This run uses the IHP SG13G2 PDK with a modified .lib file. The gates' delay, capacitance and power values were changed, so the results differ from those of the original IHP SG13G2. The other PDK files (.lef, .gds, wire RC) are unchanged.

### src/rtl/enemy_pkg.sv
// Shared definitions for the enemy block: the sequencer state encoding, the
// movement/facing codes used by the enemy datapath, the sprite geometry, and
// the one-hot strobe bundle that the sequencer drives into the datapath.
package enemy_pkg;

    // Sequencer states; 3-bit encoding shared with the datapath and debug logic.
    typedef enum logic [2:0] {
        S_INIT  = 3'd0,
        S_IDLE  = 3'd1,
        S_GEN   = 3'd2,
        S_CHECK = 3'd3,
        S_MOVE  = 3'd4,
        S_DRAW  = 3'd5,
        S_DONE  = 3'd6
    } enemy_state_e;

    // Movement decision produced by the enemy move generator.
    typedef enum logic [2:0] {
        NO_ACTION = 3'd0,
        ATTACK    = 3'd1,
        UP        = 3'd2,
        DOWN      = 3'd3,
        LEFT      = 3'd4,
        RIGHT     = 3'd5
    } enemy_dir_e;

    // Direction the enemy sprite faces; selects the sprite variant to draw.
    typedef enum logic [1:0] {
        FACE_UP    = 2'd0,
        FACE_DOWN  = 2'd1,
        FACE_LEFT  = 2'd2,
        FACE_RIGHT = 2'd3
    } enemy_facing_e;

    // Pixels in one enemy sprite; the datapath needs one extra cycle to
    // raise draw_done, so a full draw occupies SPRITE_PIXELS + 1 cycles.
    localparam int SPRITE_PIXELS = 256;

    // Output strobes of the sequencer, held together so that they can be
    // decoded from a state and registered as a single value.
    typedef struct packed {
        logic init;
        logic idle;
        logic gen_move;
        logic move_enemies;
        logic draw_enemies;
        logic enemy_done;
    } enemy_strobes_t;

    // Moore decode: the strobe pattern that belongs to each state.
    function automatic enemy_strobes_t decode_state(input enemy_state_e s);
        enemy_strobes_t o;
        o = '0;
        case (s)
            S_INIT:  o.init         = 1'b1;
            S_IDLE:  o.idle         = 1'b1;
            S_GEN:   o.gen_move     = 1'b1;
            S_MOVE:  o.move_enemies = 1'b1;
            S_DRAW:  o.draw_enemies = 1'b1;
            S_DONE:  o.enemy_done   = 1'b1;
            default: o = '0;
        endcase
        return o;
    endfunction

endpackage

### src/rtl/enemy_if.sv
// Signal bundle between the enemy sequencer and its neighbours: the frame
// sequencer (start / enemy_done) and the enemy datapath (strobes / draw_done).
interface enemy_if;

    logic start;
    logic draw_done;
    logic init;
    logic idle;
    logic gen_move;
    logic move_enemies;
    logic draw_enemies;
    logic enemy_done;
    logic draw_error;
    logic overrun;

    // The sequencer: consumes start/draw_done, drives every strobe and flag.
    modport master (
        input  start,
        input  draw_done,
        output init,
        output idle,
        output gen_move,
        output move_enemies,
        output draw_enemies,
        output enemy_done,
        output draw_error,
        output overrun
    );

    // The surrounding logic: frame sequencer and enemy datapath.
    modport slave (
        output start,
        output draw_done,
        input  init,
        input  idle,
        input  gen_move,
        input  move_enemies,
        input  draw_enemies,
        input  enemy_done,
        input  draw_error,
        input  overrun
    );

endinterface

### src/rtl/enemy_control.sv
// Enemy turn sequencer. Each accepted start either redraws the enemies or,
// on every MOVE_DIVth start, generates a move, waits for the collision
// detector to settle, commits the move and then redraws. Strobes are
// registered one-hot outputs decoded from the state being entered.
module enemy_control
    import enemy_pkg::*;
#(
    parameter int MOVE_DIV     = 4,   // 1..255
    parameter int CHECK_CYCLES = 2,   // 1..15
    parameter int DRAW_TIMEOUT = 512  // must exceed SPRITE_PIXELS + 1
) (
    input  logic   clock,
    input  logic   reset,             // asynchronous, active low
    enemy_if.master bus
);

    localparam logic [7:0] FRAME_LAST = 8'(MOVE_DIV - 1);
    localparam logic [9:0] CHECK_LAST = 10'(CHECK_CYCLES - 1);
    localparam logic [9:0] DRAW_LAST  = 10'(DRAW_TIMEOUT - 1);

    enemy_state_e   state, next_state;
    logic [7:0]     frame_cnt, frame_cnt_nxt;
    logic [9:0]     wait_cnt, wait_cnt_nxt;
    enemy_strobes_t strobes_q;
    logic           draw_error_q, overrun_q;
    logic           timeout_hit;
    logic           start_dropped;

    // Next-state, frame divider and wait counter logic.
    // NOTE: every variable gets a default before the case so no path leaves
    // it unassigned; otherwise synthesis would infer a latch to hold it.
    always_comb begin
        next_state    = state;
        frame_cnt_nxt = frame_cnt;
        timeout_hit   = 1'b0;

        case (state)
            // The registered init strobe going high marks the single init
            // cycle; leave on the following edge.
            S_INIT: begin
                if (strobes_q.init) next_state = S_IDLE;
            end

            S_IDLE: begin
                if (bus.start) begin
                    if (frame_cnt == FRAME_LAST) begin
                        frame_cnt_nxt = '0;
                        next_state    = S_GEN;
                    end else begin
                        frame_cnt_nxt = frame_cnt + 8'd1;
                        next_state    = S_DRAW;
                    end
                end
            end

            S_GEN: next_state = S_CHECK;

            S_CHECK: begin
                if (wait_cnt == CHECK_LAST) next_state = S_MOVE;
            end

            S_MOVE: next_state = S_DRAW;

            // draw_done on the first draw cycle is left over from the last
            // turn; it is honoured only once wait_cnt has moved off zero, and
            // it wins over a timeout landing on the same cycle.
            S_DRAW: begin
                if (bus.draw_done && (wait_cnt != 10'd0)) begin
                    next_state = S_DONE;
                end else if (wait_cnt == DRAW_LAST) begin
                    timeout_hit = 1'b1;
                    next_state  = S_DONE;
                end
            end

            S_DONE: next_state = S_IDLE;

            default: next_state = S_INIT;
        endcase

        // wait_cnt restarts from zero on every state change.
        if (next_state != state) begin
            wait_cnt_nxt = '0;
        end else begin
            wait_cnt_nxt = wait_cnt + 10'd1;
        end
    end

    // Only S_IDLE accepts a start; anywhere else the pulse is lost.
    assign start_dropped = bus.start && (state != S_IDLE);

    // State, counters, registered strobes and sticky error flags.
    // NOTE: sequential state uses non-blocking assignments so every register
    // samples the pre-edge values and evaluation order cannot matter.
    always_ff @(posedge clock or negedge reset) begin
        if (!reset) begin
            state        <= S_INIT;
            frame_cnt    <= '0;
            wait_cnt     <= '0;
            strobes_q    <= '0;
            draw_error_q <= 1'b0;
            overrun_q    <= 1'b0;
        end else begin
            state        <= next_state;
            frame_cnt    <= frame_cnt_nxt;
            wait_cnt     <= wait_cnt_nxt;
            strobes_q    <= decode_state(next_state);
            draw_error_q <= draw_error_q | timeout_hit;
            overrun_q    <= overrun_q | start_dropped;
        end
    end

    assign bus.init         = strobes_q.init;
    assign bus.idle         = strobes_q.idle;
    assign bus.gen_move     = strobes_q.gen_move;
    assign bus.move_enemies = strobes_q.move_enemies;
    assign bus.draw_enemies = strobes_q.draw_enemies;
    assign bus.enemy_done   = strobes_q.enemy_done;
    assign bus.draw_error   = draw_error_q;
    assign bus.overrun      = overrun_q;

endmodule

### src/flat_wrapper.sv
// flat-port wrapper written by rule: the top's interface ports become plain ports
module enemy_control_flat import enemy_pkg::*;
#(
    parameter int MOVE_DIV     = 4,            
    parameter int CHECK_CYCLES = 2,           
    parameter int DRAW_TIMEOUT = 512                                  
)
  (clock, reset, bus_start, bus_draw_done, bus_init, bus_idle, bus_gen_move, bus_move_enemies, bus_draw_enemies, bus_enemy_done, bus_draw_error, bus_overrun);
  enemy_if bus_i ();
  input  logic clock;
  input  logic reset;
  input wire logic [$bits(bus_i.start)-1:0] bus_start;
  input wire logic [$bits(bus_i.draw_done)-1:0] bus_draw_done;
  output wire logic [$bits(bus_i.init)-1:0] bus_init;
  output wire logic [$bits(bus_i.idle)-1:0] bus_idle;
  output wire logic [$bits(bus_i.gen_move)-1:0] bus_gen_move;
  output wire logic [$bits(bus_i.move_enemies)-1:0] bus_move_enemies;
  output wire logic [$bits(bus_i.draw_enemies)-1:0] bus_draw_enemies;
  output wire logic [$bits(bus_i.enemy_done)-1:0] bus_enemy_done;
  output wire logic [$bits(bus_i.draw_error)-1:0] bus_draw_error;
  output wire logic [$bits(bus_i.overrun)-1:0] bus_overrun;
  assign bus_i.start = bus_start;
  assign bus_i.draw_done = bus_draw_done;
  assign bus_init = bus_i.init;
  assign bus_idle = bus_i.idle;
  assign bus_gen_move = bus_i.gen_move;
  assign bus_move_enemies = bus_i.move_enemies;
  assign bus_draw_enemies = bus_i.draw_enemies;
  assign bus_enemy_done = bus_i.enemy_done;
  assign bus_draw_error = bus_i.draw_error;
  assign bus_overrun = bus_i.overrun;
  enemy_control #(.MOVE_DIV(MOVE_DIV), .CHECK_CYCLES(CHECK_CYCLES), .DRAW_TIMEOUT(DRAW_TIMEOUT)) u_core (.clock(clock), .reset(reset), .bus(bus_i));
endmodule
### config.mk
export PLATFORM = ihp-sg13g2
export DESIGN_NAME = enemy_control_flat
export DESIGN_NICKNAME = d
export VERILOG_FILES = /design/src/rtl/enemy_pkg.sv /design/src/rtl/enemy_if.sv /design/src/rtl/enemy_control.sv /design/src/flat_wrapper.sv
export SDC_FILE = /design/constraint.sdc
export NUM_CORES = 1
export LEC_CHECK = 0
export BUFFER_PORTS_ARGS = -buffer_cell sg13g2_buf_2
export CAP_MARGIN = 0
export CORE_MARGIN = 24
export CORE_UTILIZATION = 40
export DETAILED_ROUTE_END_ITERATION = 12
export LIB_FILES = /design/modified/sg13g2_stdcell_typ_1p20V_25C.lib
export SLEW_MARGIN = 10
export SYNTH_ARGS = -nofsm -noshare
export SYNTH_HDL_FRONTEND = slang
export SYNTH_SLANG_ARGS = --single-unit
### constraint.sdc
create_clock -name clock -period 4.7 [get_ports clock]
set_input_delay 0.94 -clock clock [delete_from_list [all_inputs] [get_ports clock]]
set_output_delay 0.94 -clock clock [all_outputs]
set_load 0.005 [all_outputs]
### ihp-sg13g2_excerpts/config.mk
# Some lines of ihp-sg13g2/config.mk
# The design's config.mk overrides what is set with ?=.
export DONT_USE_CELLS += \
sg13g2_lgcp_1 \
sg13g2_sighold \
sg13g2_slgcp_1 \
sg13g2_dfrbp_2
export MIN_ROUTING_LAYER    ?= Metal2
export MAX_ROUTING_LAYER    ?= Metal5
### ihp-sg13g2_excerpts/tech.lef
# Some lines of ihp-sg13g2/lef/sg13g2_tech.lef
LAYER Metal2
  TYPE ROUTING ;
  DIRECTION VERTICAL ;
  PITCH 0.48 ;
  WIDTH 0.20 ;
END Metal2
LAYER Metal3
  TYPE ROUTING ;
  DIRECTION HORIZONTAL ;
  PITCH 0.42 ;
  WIDTH 0.20 ;
END Metal3
LAYER Metal4
  TYPE ROUTING ;
  DIRECTION VERTICAL ;
  PITCH 0.48 ;
  WIDTH 0.20 ;
END Metal4
LAYER Metal5
  TYPE ROUTING ;
  DIRECTION HORIZONTAL ;
  PITCH 0.42 ;
  WIDTH 0.20 ;
END Metal5
# Some lines of ihp-sg13g2/lef/sg13g2_stdcell.lef
SITE CoreSite
  CLASS CORE ;
  SIZE 0.48 BY 3.78 ;
END CoreSite
### ihp-sg13g2_excerpts/setRC.tcl
# Some lines of ihp-sg13g2/setRC.tcl
# Resistance in kohm and capacitance in pF, per um of wire. Final timing uses extracted values instead.
set_layer_rc -layer Metal2 -resistance 2.53519E-03 -capacitance 1.69121E-04
set_layer_rc -layer Metal3 -resistance 1.54329E-03 -capacitance 1.82832E-04
set_layer_rc -layer Metal4 -resistance 6.31424E-04 -capacitance 1.66454E-04
set_layer_rc -layer Metal5 -resistance 6.84051E-04 -capacitance 8.57431E-05
set_wire_rc -signal -resistance 2.07259E-03 -capacitance 1.73072E-04
set_wire_rc -clock -resistance 2.48603E-03 -capacitance 1.44812E-04
### ihp-sg13g2_excerpts/modified/cells.lib
/* Modified .lib (not the original IHP SG13G2 values) */
/* An excerpt, not the whole library; the values are the modified ones that the flow read. Cells:
   for some kinds of gate, the type with the most instances after synthesis of the first run. Some
   cells of the worst setup path after layout of the first run are included. Delay tables are given
   for some arcs of that path, cut to the rows and columns near its slews and loads. Where several
   tables fit an arc's edges, the slowest sets its delay; tables that set no delay on this path are
   left out. Further tables are examples, with their first few index points only. Other cells,
   attributes and tables are omitted. */
/* /design/modified/sg13g2_stdcell_typ_1p20V_25C.lib (modified) */
library (sg13g2_stdcell_typ_1p20V_25C) {
  delay_model : table_lookup;
  capacitive_load_unit (1,pf);
  leakage_power_unit : "1pW";
  time_unit : "1ns";
  voltage_unit : "1V";
  input_threshold_pct_fall : 50;
  input_threshold_pct_rise : 50;
  nom_voltage : 1.2;
  output_threshold_pct_fall : 50;
  output_threshold_pct_rise : 50;
  slew_lower_threshold_pct_fall : 20;
  slew_lower_threshold_pct_rise : 20;
  slew_upper_threshold_pct_fall : 80;
  slew_upper_threshold_pct_rise : 80;
  power_lut_template (POWER_7x7ds1) {
    variable_1 : input_transition_time;
    variable_2 : total_output_net_capacitance;
  }
  lu_table_template (TIMING_DELAY_7x7ds1) {
    variable_1 : input_net_transition;
    variable_2 : total_output_net_capacitance;
  }
  power_lut_template (passive_POWER_7x1ds1) {
    variable_1 : input_transition_time;
  }
  cell (sg13g2_a21oi_1) {
    area : 9.072;
    cell_leakage_power : 60.6728;
    pin (Y) {
      direction : "output";
      function : "!((A1*A2)+B1)";
      timing () {
        related_pin : "A1";
        timing_sense : negative_unate;
        timing_type : combinational;
        cell_rise (TIMING_DELAY_7x7ds1) {
          index_1 ("0.0186, 0.0966, 0.174");
          index_2 ("0.001, 0.0234, 0.039");
          values ( \
            "0.0473793, 0.18049, 0.271423", \
            "0.0733743, 0.213274, 0.304635", \
            "0.087604, 0.240837, 0.333361" \
          );
        }
      }
    }
    pin (A1) {
      direction : "input";
      capacitance : 0.00319476;
    }
    pin (A2) {
      direction : "input";
      capacitance : 0.00323246;
    }
    pin (B1) {
      direction : "input";
      capacitance : 0.00305099;
    }
  }
  cell (sg13g2_and4_1) {
    area : 14.5152;
    cell_leakage_power : 132.161;
    pin (X) {
      direction : "output";
      function : "(A*B*C*D)";
      timing () {
        related_pin : "A";
        timing_sense : positive_unate;
        timing_type : combinational;
        cell_rise (TIMING_DELAY_7x7ds1) {
          index_1 ("0.0186, 0.0966, 0.174");
          index_2 ("0.001, 0.0234");
          values ( \
            "0.0978534, 0.169119", \
            "0.12372, 0.195575", \
            "0.144845, 0.21749" \
          );
        }
      }
    }
    pin (A) {
      direction : "input";
      capacitance : 0.00220389;
    }
    pin (B) {
      direction : "input";
      capacitance : 0.00232108;
    }
    pin (C) {
      direction : "input";
      capacitance : 0.00231681;
    }
    pin (D) {
      direction : "input";
      capacitance : 0.00232421;
    }
  }
  cell (sg13g2_buf_1) {
    area : 7.2576;
    pin (X) {
      direction : "output";
      function : "A";
      timing () {
        related_pin : "A";
        timing_sense : positive_unate;
        timing_type : combinational;
        cell_fall (TIMING_DELAY_7x7ds1) {
          index_1 ("0.0186, 0.0966");
          index_2 ("0.0234, 0.039, 0.0648");
          values ( \
            "0.135943, 0.179895, 0.252212", \
            "0.179091, 0.223127, 0.295502" \
          );
        }
      }
    }
    pin (A) {
      direction : "input";
      capacitance : 0.00242183;
    }
  }
  cell (sg13g2_buf_4) {
    area : 14.5152;
    cell_leakage_power : 236.148;
    pin (X) {
      direction : "output";
      function : "A";
    }
    pin (A) {
      direction : "input";
      capacitance : 0.0039613;
    }
  }
  cell (sg13g2_dfrbpq_1) {
    area : 48.9888;
    cell_leakage_power : 546.252;
    pin (Q) {
      direction : "output";
      function : "IQ";
      timing () {
        related_pin : "CLK";
        timing_sense : non_unate;
        timing_type : rising_edge;
        cell_rise (TIMING_DELAY_7x7ds1) {
          index_1 ("0.0186, 0.0966, 0.174");
          index_2 ("0.001, 0.0234, 0.039");
          values ( \
            "0.226652, 0.321256, 0.384064", \
            "0.28113, 0.376568, 0.439544", \
            "0.31835, 0.413612, 0.476573" \
          );
        }
      }
    }
    pin (CLK) {
      direction : "input";
      capacitance : 0.00238192;
      internal_power () {
        rise_power (passive_POWER_7x1ds1) {
          index_1 ("0.0186, 0.0966, 0.174");
          values ( \
            "0.0104945, 0.0101275, 0.0101526" \
          );
        }
      }
    }
    pin (D) {
      direction : "input";
      capacitance : 0.00122087;
    }
    pin (RESET_B) {
      direction : "input";
      capacitance : 0.00437453;
    }
    ff (IQ,IQN) {
      clear : "RESET_B'";
      clocked_on : "CLK";
      next_state : "D";
    }
  }
  cell (sg13g2_inv_1) {
    area : 5.4432;
    cell_leakage_power : 48.5125;
    pin (Y) {
      direction : "output";
      function : "!(A)";
      timing () {
        related_pin : "A";
        timing_sense : negative_unate;
        timing_type : combinational;
        cell_rise (TIMING_DELAY_7x7ds1) {
          index_1 ("0.0186, 0.0966");
          index_2 ("0.001, 0.0234");
          values ( \
            "0.0246776, 0.101876", \
            "0.0478001, 0.152855" \
          );
        }
      }
    }
    pin (A) {
      direction : "input";
      capacitance : 0.00324022;
    }
  }
  cell (sg13g2_mux2_1) {
    area : 18.144;
    cell_leakage_power : 197.071;
    pin (X) {
      direction : "output";
      function : "(!S*A0)+(S*A1)";
      timing () {
        related_pin : "A1";
        timing_sense : positive_unate;
        timing_type : combinational;
        cell_fall (TIMING_DELAY_7x7ds1) {
          index_1 ("0.0186, 0.0966, 0.174");
          index_2 ("0.001, 0.0234");
          values ( \
            "0.0969935, 0.171768", \
            "0.128675, 0.204437", \
            "0.152699, 0.230586" \
          );
        }
      }
    }
    pin (A0) {
      direction : "input";
      capacitance : 0.00230786;
    }
    pin (A1) {
      direction : "input";
      capacitance : 0.00239423;
    }
    pin (S) {
      direction : "input";
      capacitance : 0.00419176;
    }
  }
  cell (sg13g2_nand2_1) {
    area : 7.2576;
    cell_leakage_power : 41.4353;
    pin (Y) {
      direction : "output";
      function : "!(A*B)";
      timing () {
        related_pin : "A";
        timing_sense : negative_unate;
        timing_type : combinational;
        cell_rise (TIMING_DELAY_7x7ds1) {
          index_1 ("0.0186, 0.0966, 0.174");
          index_2 ("0.001, 0.0234, 0.039");
          values ( \
            "0.0265801, 0.101627, 0.152212", \
            "0.0511356, 0.15153, 0.20392", \
            "0.0633898, 0.19107, 0.249718" \
          );
        }
      }
    }
    pin (A) {
      direction : "input";
      capacitance : 0.00236646;
    }
    pin (B) {
      direction : "input";
      capacitance : 0.00244206;
    }
  }
  cell (sg13g2_nor3_1) {
    area : 9.072;
    cell_leakage_power : 58.0013;
    pin (Y) {
      direction : "output";
      function : "!(A+B+C)";
      timing () {
        related_pin : "A";
        timing_sense : negative_unate;
        timing_type : combinational;
        cell_rise (TIMING_DELAY_7x7ds1) {
          index_1 ("0.0966, 0.174");
          index_2 ("0.001, 0.0234, 0.039");
          values ( \
            "0.127925, 0.37873, 0.54994", \
            "0.147339, 0.405854, 0.577331" \
          );
        }
      }
      internal_power () {
        related_pin : "C";
        rise_power (POWER_7x7ds1) {
          index_1 ("0.0186, 0.0966, 0.174");
          index_2 ("0.001, 0.0234");
          values ( \
            "0.00340514, 0.0037797", \
            "0.00325039, 0.00353378", \
            "0.00338539, 0.00346986" \
          );
        }
      }
    }
    pin (A) {
      direction : "input";
      capacitance : 0.00328197;
    }
    pin (B) {
      direction : "input";
      capacitance : 0.00329426;
    }
    pin (C) {
      direction : "input";
      capacitance : 0.00315965;
    }
  }
  cell (sg13g2_o21ai_1) {
    area : 9.072;
    cell_leakage_power : 83.5824;
    pin (Y) {
      direction : "output";
      function : "!((A1+A2)*B1)";
      timing () {
        related_pin : "B1";
        timing_sense : negative_unate;
        timing_type : combinational;
        when : "(!A1 * A2)";
        cell_rise (TIMING_DELAY_7x7ds1) {
          index_1 ("0.0186, 0.0966");
          index_2 ("0.001, 0.0234");
          values ( \
            "0.0366958, 0.145408", \
            "0.0699888, 0.206158" \
          );
        }
      }
    }
    pin (A1) {
      direction : "input";
      capacitance : 0.00394471;
    }
    pin (A2) {
      direction : "input";
      capacitance : 0.0039085;
    }
    pin (B1) {
      direction : "input";
      capacitance : 0.00375527;
    }
  }
  cell (sg13g2_or3_2) {
    area : 14.5152;
    cell_leakage_power : 173.793;
    pin (X) {
      direction : "output";
      function : "(A+B+C)";
      timing () {
        related_pin : "C";
        timing_sense : positive_unate;
        timing_type : combinational;
        cell_fall (TIMING_DELAY_7x7ds1) {
          index_1 ("0.0186, 0.0966");
          index_2 ("0.001, 0.0468, 0.078");
          values ( \
            "0.164808, 0.266848, 0.312809", \
            "0.198157, 0.299982, 0.34632" \
          );
        }
      }
    }
    pin (A) {
      direction : "input";
      capacitance : 0.00209441;
    }
    pin (B) {
      direction : "input";
      capacitance : 0.00204245;
    }
    pin (C) {
      direction : "input";
      capacitance : 0.00194134;
    }
  }
  cell (sg13g2_xnor2_1) {
    area : 14.5152;
    cell_leakage_power : 173.343;
    pin (Y) {
      direction : "output";
      function : "!(A^B)";
      timing () {
        related_pin : "A";
        timing_sense : non_unate;
        timing_type : combinational;
        cell_rise (TIMING_DELAY_7x7ds1) {
          index_1 ("0.0186, 0.0966");
          index_2 ("0.001, 0.0234");
          values ( \
            "0.083226, 0.285215", \
            "0.125365, 0.334432" \
          );
        }
      }
      internal_power () {
        related_pin : "B";
        rise_power (POWER_7x7ds1) {
          index_1 ("0.0186, 0.0966");
          index_2 ("0.001, 0.0234");
          values ( \
            "0.00485234, 0.00483218", \
            "0.00464666, 0.00474282" \
          );
        }
      }
    }
    pin (A) {
      direction : "input";
      capacitance : 0.00539692;
    }
    pin (B) {
      direction : "input";
      capacitance : 0.00488478;
    }
  }
}
The following results are with the modified .lib, not the original.
# Use of the excerpt's cells after synthesis of the first run
[synth_cells_by_type]
columns = ["cell", "n", "total_area_um2"]
rows = [
  ["dfrbpq_1", 29, 1420.7],
  ["nand2_1", 14, 101.6],
  ["nor3_1", 12, 108.9],
  ["xnor2_1", 8, 116.1],
  ["inv_1", 6, 32.7],
  ["and4_1", 4, 58.1],
  ["a21oi_1", 3, 27.2],
  ["mux2_1", 2, 36.3],
  ["o21ai_1", 2, 18.1],
  ["buf_4", 1, 14.5],
  ["or3_2", 1, 14.5],
  ["other types (14)", 47, 520.7],
  ["all cells", 129, 2469.4],
]

# Cell delays on the worst setup path of the routed design of the first run
# With extracted wires. A load is pins plus wire; the timer also models wire resistance, so a delay can differ from the table's value at that load.
[layout_path_start]
path_kind = "input-to-reg"
input_arrival_ns = 0.9400
[layout_arcs]
columns = ["cell", "arc", "edges", "input_wire_delay_ns", "input_transition_ns", "fanout", "output_load_pF", "cell_delay_ns", "out_arrival_ns"]
rows = [
  ["buf_2", "A to X", "fall to fall", 0.0000, 0.0001, 4, 0.0130, 0.0862, 1.0262],
  ["or3_2", "C to X", "fall to fall", 0.0001, 0.0396, 1, 0.0046, 0.1818, 1.2081],
  ["mux2_1", "A1 to X", "fall to fall", 0.0000, 0.0500, 1, 0.0052, 0.1237, 1.3318],
  ["o21ai_1", "B1 to Y", "fall to rise", 0.0000, 0.0414, 3, 0.0171, 0.1300, 1.4618],
  ["nor4_2", "B to Y", "rise to fall", 0.0003, 0.2766, 2, 0.0076, 0.1398, 1.6019],
  ["buf_1", "A to X", "fall to fall", 0.0001, 0.0929, 8, 0.0403, 0.2244, 1.8264],
  ["nor3_1", "A to Y", "fall to rise", 0.0005, 0.1637, 1, 0.0046, 0.1859, 2.0129],
]
[layout_path_end]
arrival_time_ns = 2.0129
required_time_ns = 4.7686
slack_ns = 2.7557

The following results are with the modified .lib, not the original.
==> results by group, run 1 <==
Clock network
  – Postcts setup bufs: 0
  – CTS Hold Bufs: 0
  – Clock root buffer: buf_4
  – CTS resizes: 0
  – Max Root-Sink Buffers: 2
  – Clk slew on worst S/H paths: approximately 0.040 ns
  – Clock Sinks: 29
  – H-tree Lvls: 3
  – CTS tree: built
  – TritonCTS Buffers: 9
  – Worst skew pair latency: roughly 0.29 ns

STA
  – Final setup vio count: 0
  – Pins Over Slew Limit: 0
  – Period utilization: 0.414
  – Relative slew slack: 0.861
  – Worst slew pin tran: 0.348 ns
  – Pins over their fanout limit: 0
  – Setup TNS: 0 ns
  – Final Critical Period: about 1.9 ns
  – F_max: between 500 and 600 MHz
  – Endpoints failing hold: 0
  – Layout Skew: about 0.0053 ns
  – RSZ-0062 raised after global routing: false

Detailed routing
  – Vias/cell: 6.38
  – Drc violations: 0
  – Final wirelength: around 3800 um
  – Via count: about 1000
  – WL/cell: between 20 and 25 um
  – First-pass iteration count of the detailed router: 4
  – Final ANT Viol Nets: 0
  – Detailed Route Iter0 Violations: 57

Power and ir drop
  – Switching Share: 0.259
  – Power Total: roughly 690 uW
  – Reg power frac: 0.590
  – PD cells: between 200 and 300 mW/mm2
  – Leak pwr: between 0.15 and 0.2 uW
  – VDD IR-drop max: 1.04 mV
  – Int Pwr: between 500 and 600 uW
  – Sw power: between 150 and 200 uW
  – Clock share of power: 0.178
  – Comb power frac: 0.233

Synth
  – Syn nets: 133
  – Avg Cell Area, Syn: between 15 and 20 um2
  – Sequential fraction of the synthesis area: 0.575
  – Syn Std Cell Area: between 0.002 and 0.0025 mm2
  – Syn. warnings: 1
  – Seq cells post-synth: 29
  – Post-synthesis instance total: 129
  – Number of distinct library cells after synthesis: 25
  – Top FF cell, synth: dfrbpq_1

Layout
  – Commonest non-fill, non-tap cell in the layout: dfrbpq_1
  – Most frequent cells in the layout: dfrbpq_1 (29), nand2_1 (14), nor3_1 (12)
  – Share of layout cells above drive strength 1: 0.166
  – Cell Count, Final, Fillers Out: about 160
  – Area growth, synth to finish: 11.4%
  – Design area: about 0.0028 mm2
  – Ant. Diodes: 0
  – Layout net count: between 150 and 200

Global routing
  – GRT Total Usage: 0.0364
  – Global-route wire length before repair: approximately 6300 um
  – Largest net degree at the start of global routing: 9
  – Vias in the first global route: about 1000
  – Initial antenna violation count: 0
  – Gr ovfl total: 0

Floorplanning
  – # IOs: 12
  – Core ar.: approximately 0.006 mm2
  – Initial Util: 0.417
  – Cell row count: 20
  – Die extent in y: approximately 130 um
  – N_taps: 0
  – Die width: 127 um
  – Die footprint: roughly 0.016 mm2

Setup path
  – WP data required: about 4.8 ns
  – Critical path launch point type: primary input
  – Max FO, Critical Path: 8
  – CP Class: primary input to flop
  – Crit. End Element: flop
  – Arrival time worst endpoint: about 2 ns

Hold path
  – Hold crit path type: flop to flop

Placement
  – Placed Cells: about 150
  – Buffers on Ports: 11
  – Placer Congestion: between 0.4 and 0.5
  – Final HPWL DP: 2790 um
  – DP Area: between 0.002 and 0.003 mm2

Flow run
  – Maxcap violations: 0

Status
  – Status: finished clean
==> flip-flops by register name, summed over array words and instances, names as in the netlist <==
register / flops
u_core.bus.enemy_done: 1
u_core.bus.draw_error: 1
u_core.state: 3
u_core.bus.gen_move: 1
u_core.bus.move_enemies: 1
u_core.bus.init: 1
u_core.bus.draw_enemies: 1
u_core.bus.overrun: 1
u_core.frame_cnt: 8
u_core.bus.idle: 1
u_core.wait_cnt: 10
==> area by class of cell <==
cell class                 count  area (um2)
multi-input combinational     93        1000
sequential                    29        1420
fill                         361        3160
timing repair buffer          17         143
inverter                       6        32.7
clock buffer                  12         152
==> power groups by stage <==
stage               registers (uW)  clock network, uW  logic, uW
finish                         407                123        161
global route                   412                138        181
CTS                            407                126        161
global placement               411                  0        157
floorplan                      404                  0        120
detailed placement             411                  0        159
==> per-layer routing <==
metal / GRT usage / vias up / wire length (um)
Metal1: - / 526 / -
Metal2: 0.0957 / 460 / 2090
Metal3: 0.0540 / 15 / 1570
Metal4: 0.000881 / 0 / 87
Metal5: 0 / - / 0
==> logic make-up (layout without fill, tap and decap cells) <==
logic type / after synthesis / count (layout) / share of synthesized area
muxes: 2 / 2 / 0.0147
xor gates and xnor gates: 15 / 15 / 0.0882
DFF: 29 / 29 / 0.575
and+or+nand+nor: 67 / 67 / 0.262
buffers and inverters: 7 / 35 / 0.0191
AOI/OAI and AO/OA: 9 / 9 / 0.0404
==> path summary, 6_finish.rpt <==
path / cells past startpoint / endpoint / startpoint / slack [ns]
hold reg to reg: 1 / u_core.bus.draw_error$_DFF_PN0_ / u_core.bus.draw_error$_DFF_PN0_ / 0.39
hold / removal: 1 / u_core.bus.draw_error$_DFF_PN0_ / u_core.bus.draw_error$_DFF_PN0_ / 0.39
min in group asynchronous: 1 / u_core.bus.move_enemies$_DFF_PN0_ / reset / 0.98
setup / recovery: 7 / u_core.wait_cnt[7]$_DFF_PN0_ / bus_start / 2.76
setup reg to reg: 6 / u_core.wait_cnt[7]$_DFF_PN0_ / u_core.wait_cnt[4]$_DFF_PN0_ / 2.86
max in group asynchronous: 3 / u_core.bus.draw_error$_DFF_PN0_ / reset / 3.17
==> through the flow <==
stage	worst slack [ns]	hold slack (ns)	utilization
finish	2.76	0.393	0.465
detailed placement	2.45	0.381	0.439
CTS	2.75	0.397	0.465
floorplan	2.74	0.370	-
global route	2.61	0.414	0.465
global placement	2.53	0.371	0.439
==> cells in the mapped netlist (2+ instances only) <==
| cell type | instances | area, um2 |
|---|---|---|
| a221oi_1 | 2 | 29.0 |
| inv_1 | 6 | 32.7 |
| nor2_1 | 8 | 58.1 |
| nor3_1 | 12 | 109 |
| nor4_1 | 2 | 21.8 |
| nand3_1 | 7 | 63.5 |
| and4_1 | 4 | 58.1 |
| a21oi_1 | 3 | 27.2 |
| o21ai_1 | 2 | 18.1 |
| xnor2_1 | 8 | 116 |
| a21o_1 | 2 | 25.4 |
| xor2_1 | 7 | 102 |
| mux2_1 | 2 | 36.3 |
| nand2b_1 | 2 | 18.1 |
| and2_1 | 2 | 18.1 |
| nand4_1 | 3 | 32.7 |
| nor4_2 | 3 | 65.3 |
| dfrbpq_1 | 29 | 1420 |
| nor2b_1 | 6 | 54.4 |
| nand2_1 | 14 | 102 |
==> critical path: stages <==
cell and delay (ns):
buf_2 0.09, or3_2 0.18, mux2_1 0.12, o21ai_1 0.13
nor4_2 0.14, buf_1 0.22, nor3_1 0.19
Note: power is estimated with default switching activity, not from simulation.
==> run 2: changes to the inputs <==
==> constraint.sdc (replaced) <==
create_clock -name clock -period 1.85 [get_ports clock]
set_input_delay 0.37 -clock clock [delete_from_list [all_inputs] [get_ports clock]]
set_output_delay 0.37 -clock clock [all_outputs]
set_load 0.005 [all_outputs]
The following results are with the modified .lib, not the original.
==> run 2 against run 1 <==
Total power rose to 2.6 times the previous value. Highest routed layer is now Metal5. Clock skew about the same. Final cell count up 2.5%. Setup slack worse by 2.6 ns.
==> results by group, run 2 (synthesis results as in run 1) <==
Status
  – Status: finished clean

Layout
  – Biggest registers after layout: u_core.wait_cnt: 10 flops, u_core.frame_cnt: 8 flops, u_core.state: 3 flops
  – Largest reg by FF count: u_core.wait_cnt
  – Layout net count: 164 (+2.5%)
  – Share of layout cells above drive strength 1: 0.168 (+0.00210)
  – Commonest non-fill, non-tap cell in the layout: dfrbpq_1
  – Largest register FFs: 10 (unchanged)
  – Most frequent cells in the layout: dfrbpq_1 (29), nand2_1 (14), nor3_1 (12), buf_1 (12), buf_2 (12)
  – Ant. Diodes: 0 (unchanged)
  – Area growth, synth to finish: 12.6%
  – Cell Count, Final, Fillers Out: 161 (+2.5%)

Global routing
  – Vias in the first global route: 1022 (-2.5%)
  – Initial antenna violation count: 0 (unchanged)
  – Gr ovfl total: 0 (unchanged)
  – Largest net degree at the start of global routing: 9 (unchanged)
  – Global-route wire length before repair: 6010 um (-4.2%)
  – GRT Total Usage: 0.0348 (-0.00153)

STA
  – Endpoints failing hold: 0 (unchanged)
  – Layout Skew: 0.00525 ns (-0.0000368 ns)
  – Final Critical Period: approximately 1.7 ns
  – Setup TNS: 0 ns (unchanged)
  – Period utilization: 0.940
  – Pins over their fanout limit: 0 (unchanged)
  – Relative slew slack: 0.851 (-0.0107)
  – WHS: 0.325 ns (-0.0678 ns)
  – Worst slew pin tran: 0.374 ns (+0.0268 ns)
  – Pins Over Slew Limit: 0 (unchanged)
  – RSZ-0062 raised after global routing: false
  – F_max: about 570 MHz
  – Final setup vio count: 0 (unchanged)

Power and ir drop
  – Sw power: 458 uW (+160%)
  – Leak pwr: 0.186 uW (about the same)
  – Reg power frac: 0.579 (-0.011)
  – Clock share of power: 0.175 (-0.003)
  – Switching Share: 0.259 (+0.000346)
  – VDD IR-drop max: 3.08 mV (+200%)
  – Int Pwr: 1310 uW (+160%)
  – PD cells: 636 mW/mm2 (+150%)
  – Comb power frac: 0.246 (+0.013)

Setup path
  – Max FO, Critical Path: 8 (unchanged)
  – WP data required: 1.95 ns (-2.82 ns)
  – CP Class: flop to flop
  – Critical path launch point type: flop
  – Crit. End Element: flop
  – Arrival time worst endpoint: 1.84 ns (-0.17 ns)

Placement
  – Placer Congestion: 0.494 (-0.38%)
  – Buffers on Ports: 11 (unchanged)
  – Placed Cells: 148 (+2.1%)
  – Final HPWL DP: 2860 um (+2.5%)

Floorplanning
  – Core ar.: 0.00591 mm2 (unchanged)
  – N_taps: 0 (unchanged)
  – Initial Util: 0.417 (unchanged)
  – # IOs: 12 (unchanged)
  – Die extent in y: 127 um (unchanged)
  – Die footprint: 0.0160 mm2 (unchanged)
  – Die width: 127 um (unchanged)
  – Cell row count: 20 (unchanged)

Clock network
  – Worst skew pair latency: 0.29 ns (about the same)
  – Max Root-Sink Buffers: 2 (unchanged)
  – TritonCTS Buffers: 9 (unchanged)
  – H-tree Lvls: 3 (unchanged)
  – Clk slew on worst S/H paths: 0.05 ns (about the same)
  – Clock root buffer: buf_4
  – Clock Sinks: 29 (unchanged)
  – CTS tree: built

Flow run
  – Maxcap violations: 0 (unchanged)

Detailed routing
  – Final wirelength: 3720 um (-0.75%)
  – Final ANT Viol Nets: 0 (unchanged)
  – Drc violations: 0 (unchanged)
  – First-pass iteration count of the detailed router: 4 (unchanged)
  – Via count: 998 (-0.30%)
  – WL/cell: 23.1 um (-3.2%)
  – Vias/cell: 6.20 (-2.8%)
  – Detailed Route Iter0 Violations: 75 (+32%)

Hold path
  – Hold crit path type: primary input to flop
run 2: cell types whose count changed in the layout (fill, tap and decap cells not counted), sizes merged:
cell and delta:
buf +4
run 2: final cells by class:
class | instances | area (um2)
Timing Repair Buffer | 21 | 174
Sequential cell | 29 | 1420
Inverter | 6 | 32.7
Multi-Input combinational cell | 93 | 1000
Fill cell | 347 | 3130
Clock buffer | 12 | 152
run 2: metal layers:
metal	part of all wire	GRT usage	wire [um]
Metal5	0.00027	0	1
Metal3	0.40	0.0499	1500
Metal2	0.58	0.0946	2170
Metal4	0.015	0.000294	57
run 2: final timing paths:
check	from	to	slack, ns	cells after the start
worst min register to register	u_core.bus.draw_error$_DFF_PN0_	u_core.bus.draw_error$_DFF_PN0_	0.39	1
max in group asynchronous	reset	u_core.wait_cnt[7]$_DFF_PN0_	1.06	2
worst max register to register	u_core.wait_cnt[4]$_DFF_PN0_	u_core.wait_cnt[7]$_DFF_PN0_	0.11	6
min in group asynchronous	reset	u_core.bus.draw_enemies$_DFF_PN0_	0.41	1
worst max-delay path	u_core.wait_cnt[4]$_DFF_PN0_	u_core.wait_cnt[7]$_DFF_PN0_	0.11	6
worst min-delay path	bus_start	u_core.bus.overrun$_DFF_PN0_	0.33	2
run 2: timing repair:
action                                  in CTS  in global routing
hold buffers                                 0                  0
gates resized for setup                      0                  1
hold endpoints to repair                     0                  0
endpoints found under the setup margin       0                  8
setup buffers                                0                  1
run 2: critical path, cell delays in order (launching register included):
cell and delay, ns:
dfrbpq_1 0.34, nor4_2 0.24, and4_1 0.22, nor3_1 0.08
o21ai_1 0.27, buf_1 0.29, nor3_1 0.11
run 2: per-stage QoR:
stage          area (um2)  total power (uW)  utilization  setup slack [ns]
2_1_floorplan        2470              1330            -             0.313
3_3_place_gp         2620              1450        0.443             0.174
3_5_place_dp         2620              1460        0.443            0.0659
4_1_cts              2770              1780        0.469            0.0447
5_1_grt              2780              1870        0.470           0.00773
6_report             2780              1770        0.470             0.110
run 2: power groups by stage:
stage / Combinational [uW] / Clock, uW / Sequential, uW
floorplan: 304 / 0 / 1030
global placement: 416 / 0 / 1040
detailed placement: 428 / 0 / 1040
CTS: 431 / 318 / 1030
global route: 486 / 348 / 1040
finish: 435 / 310 / 1020
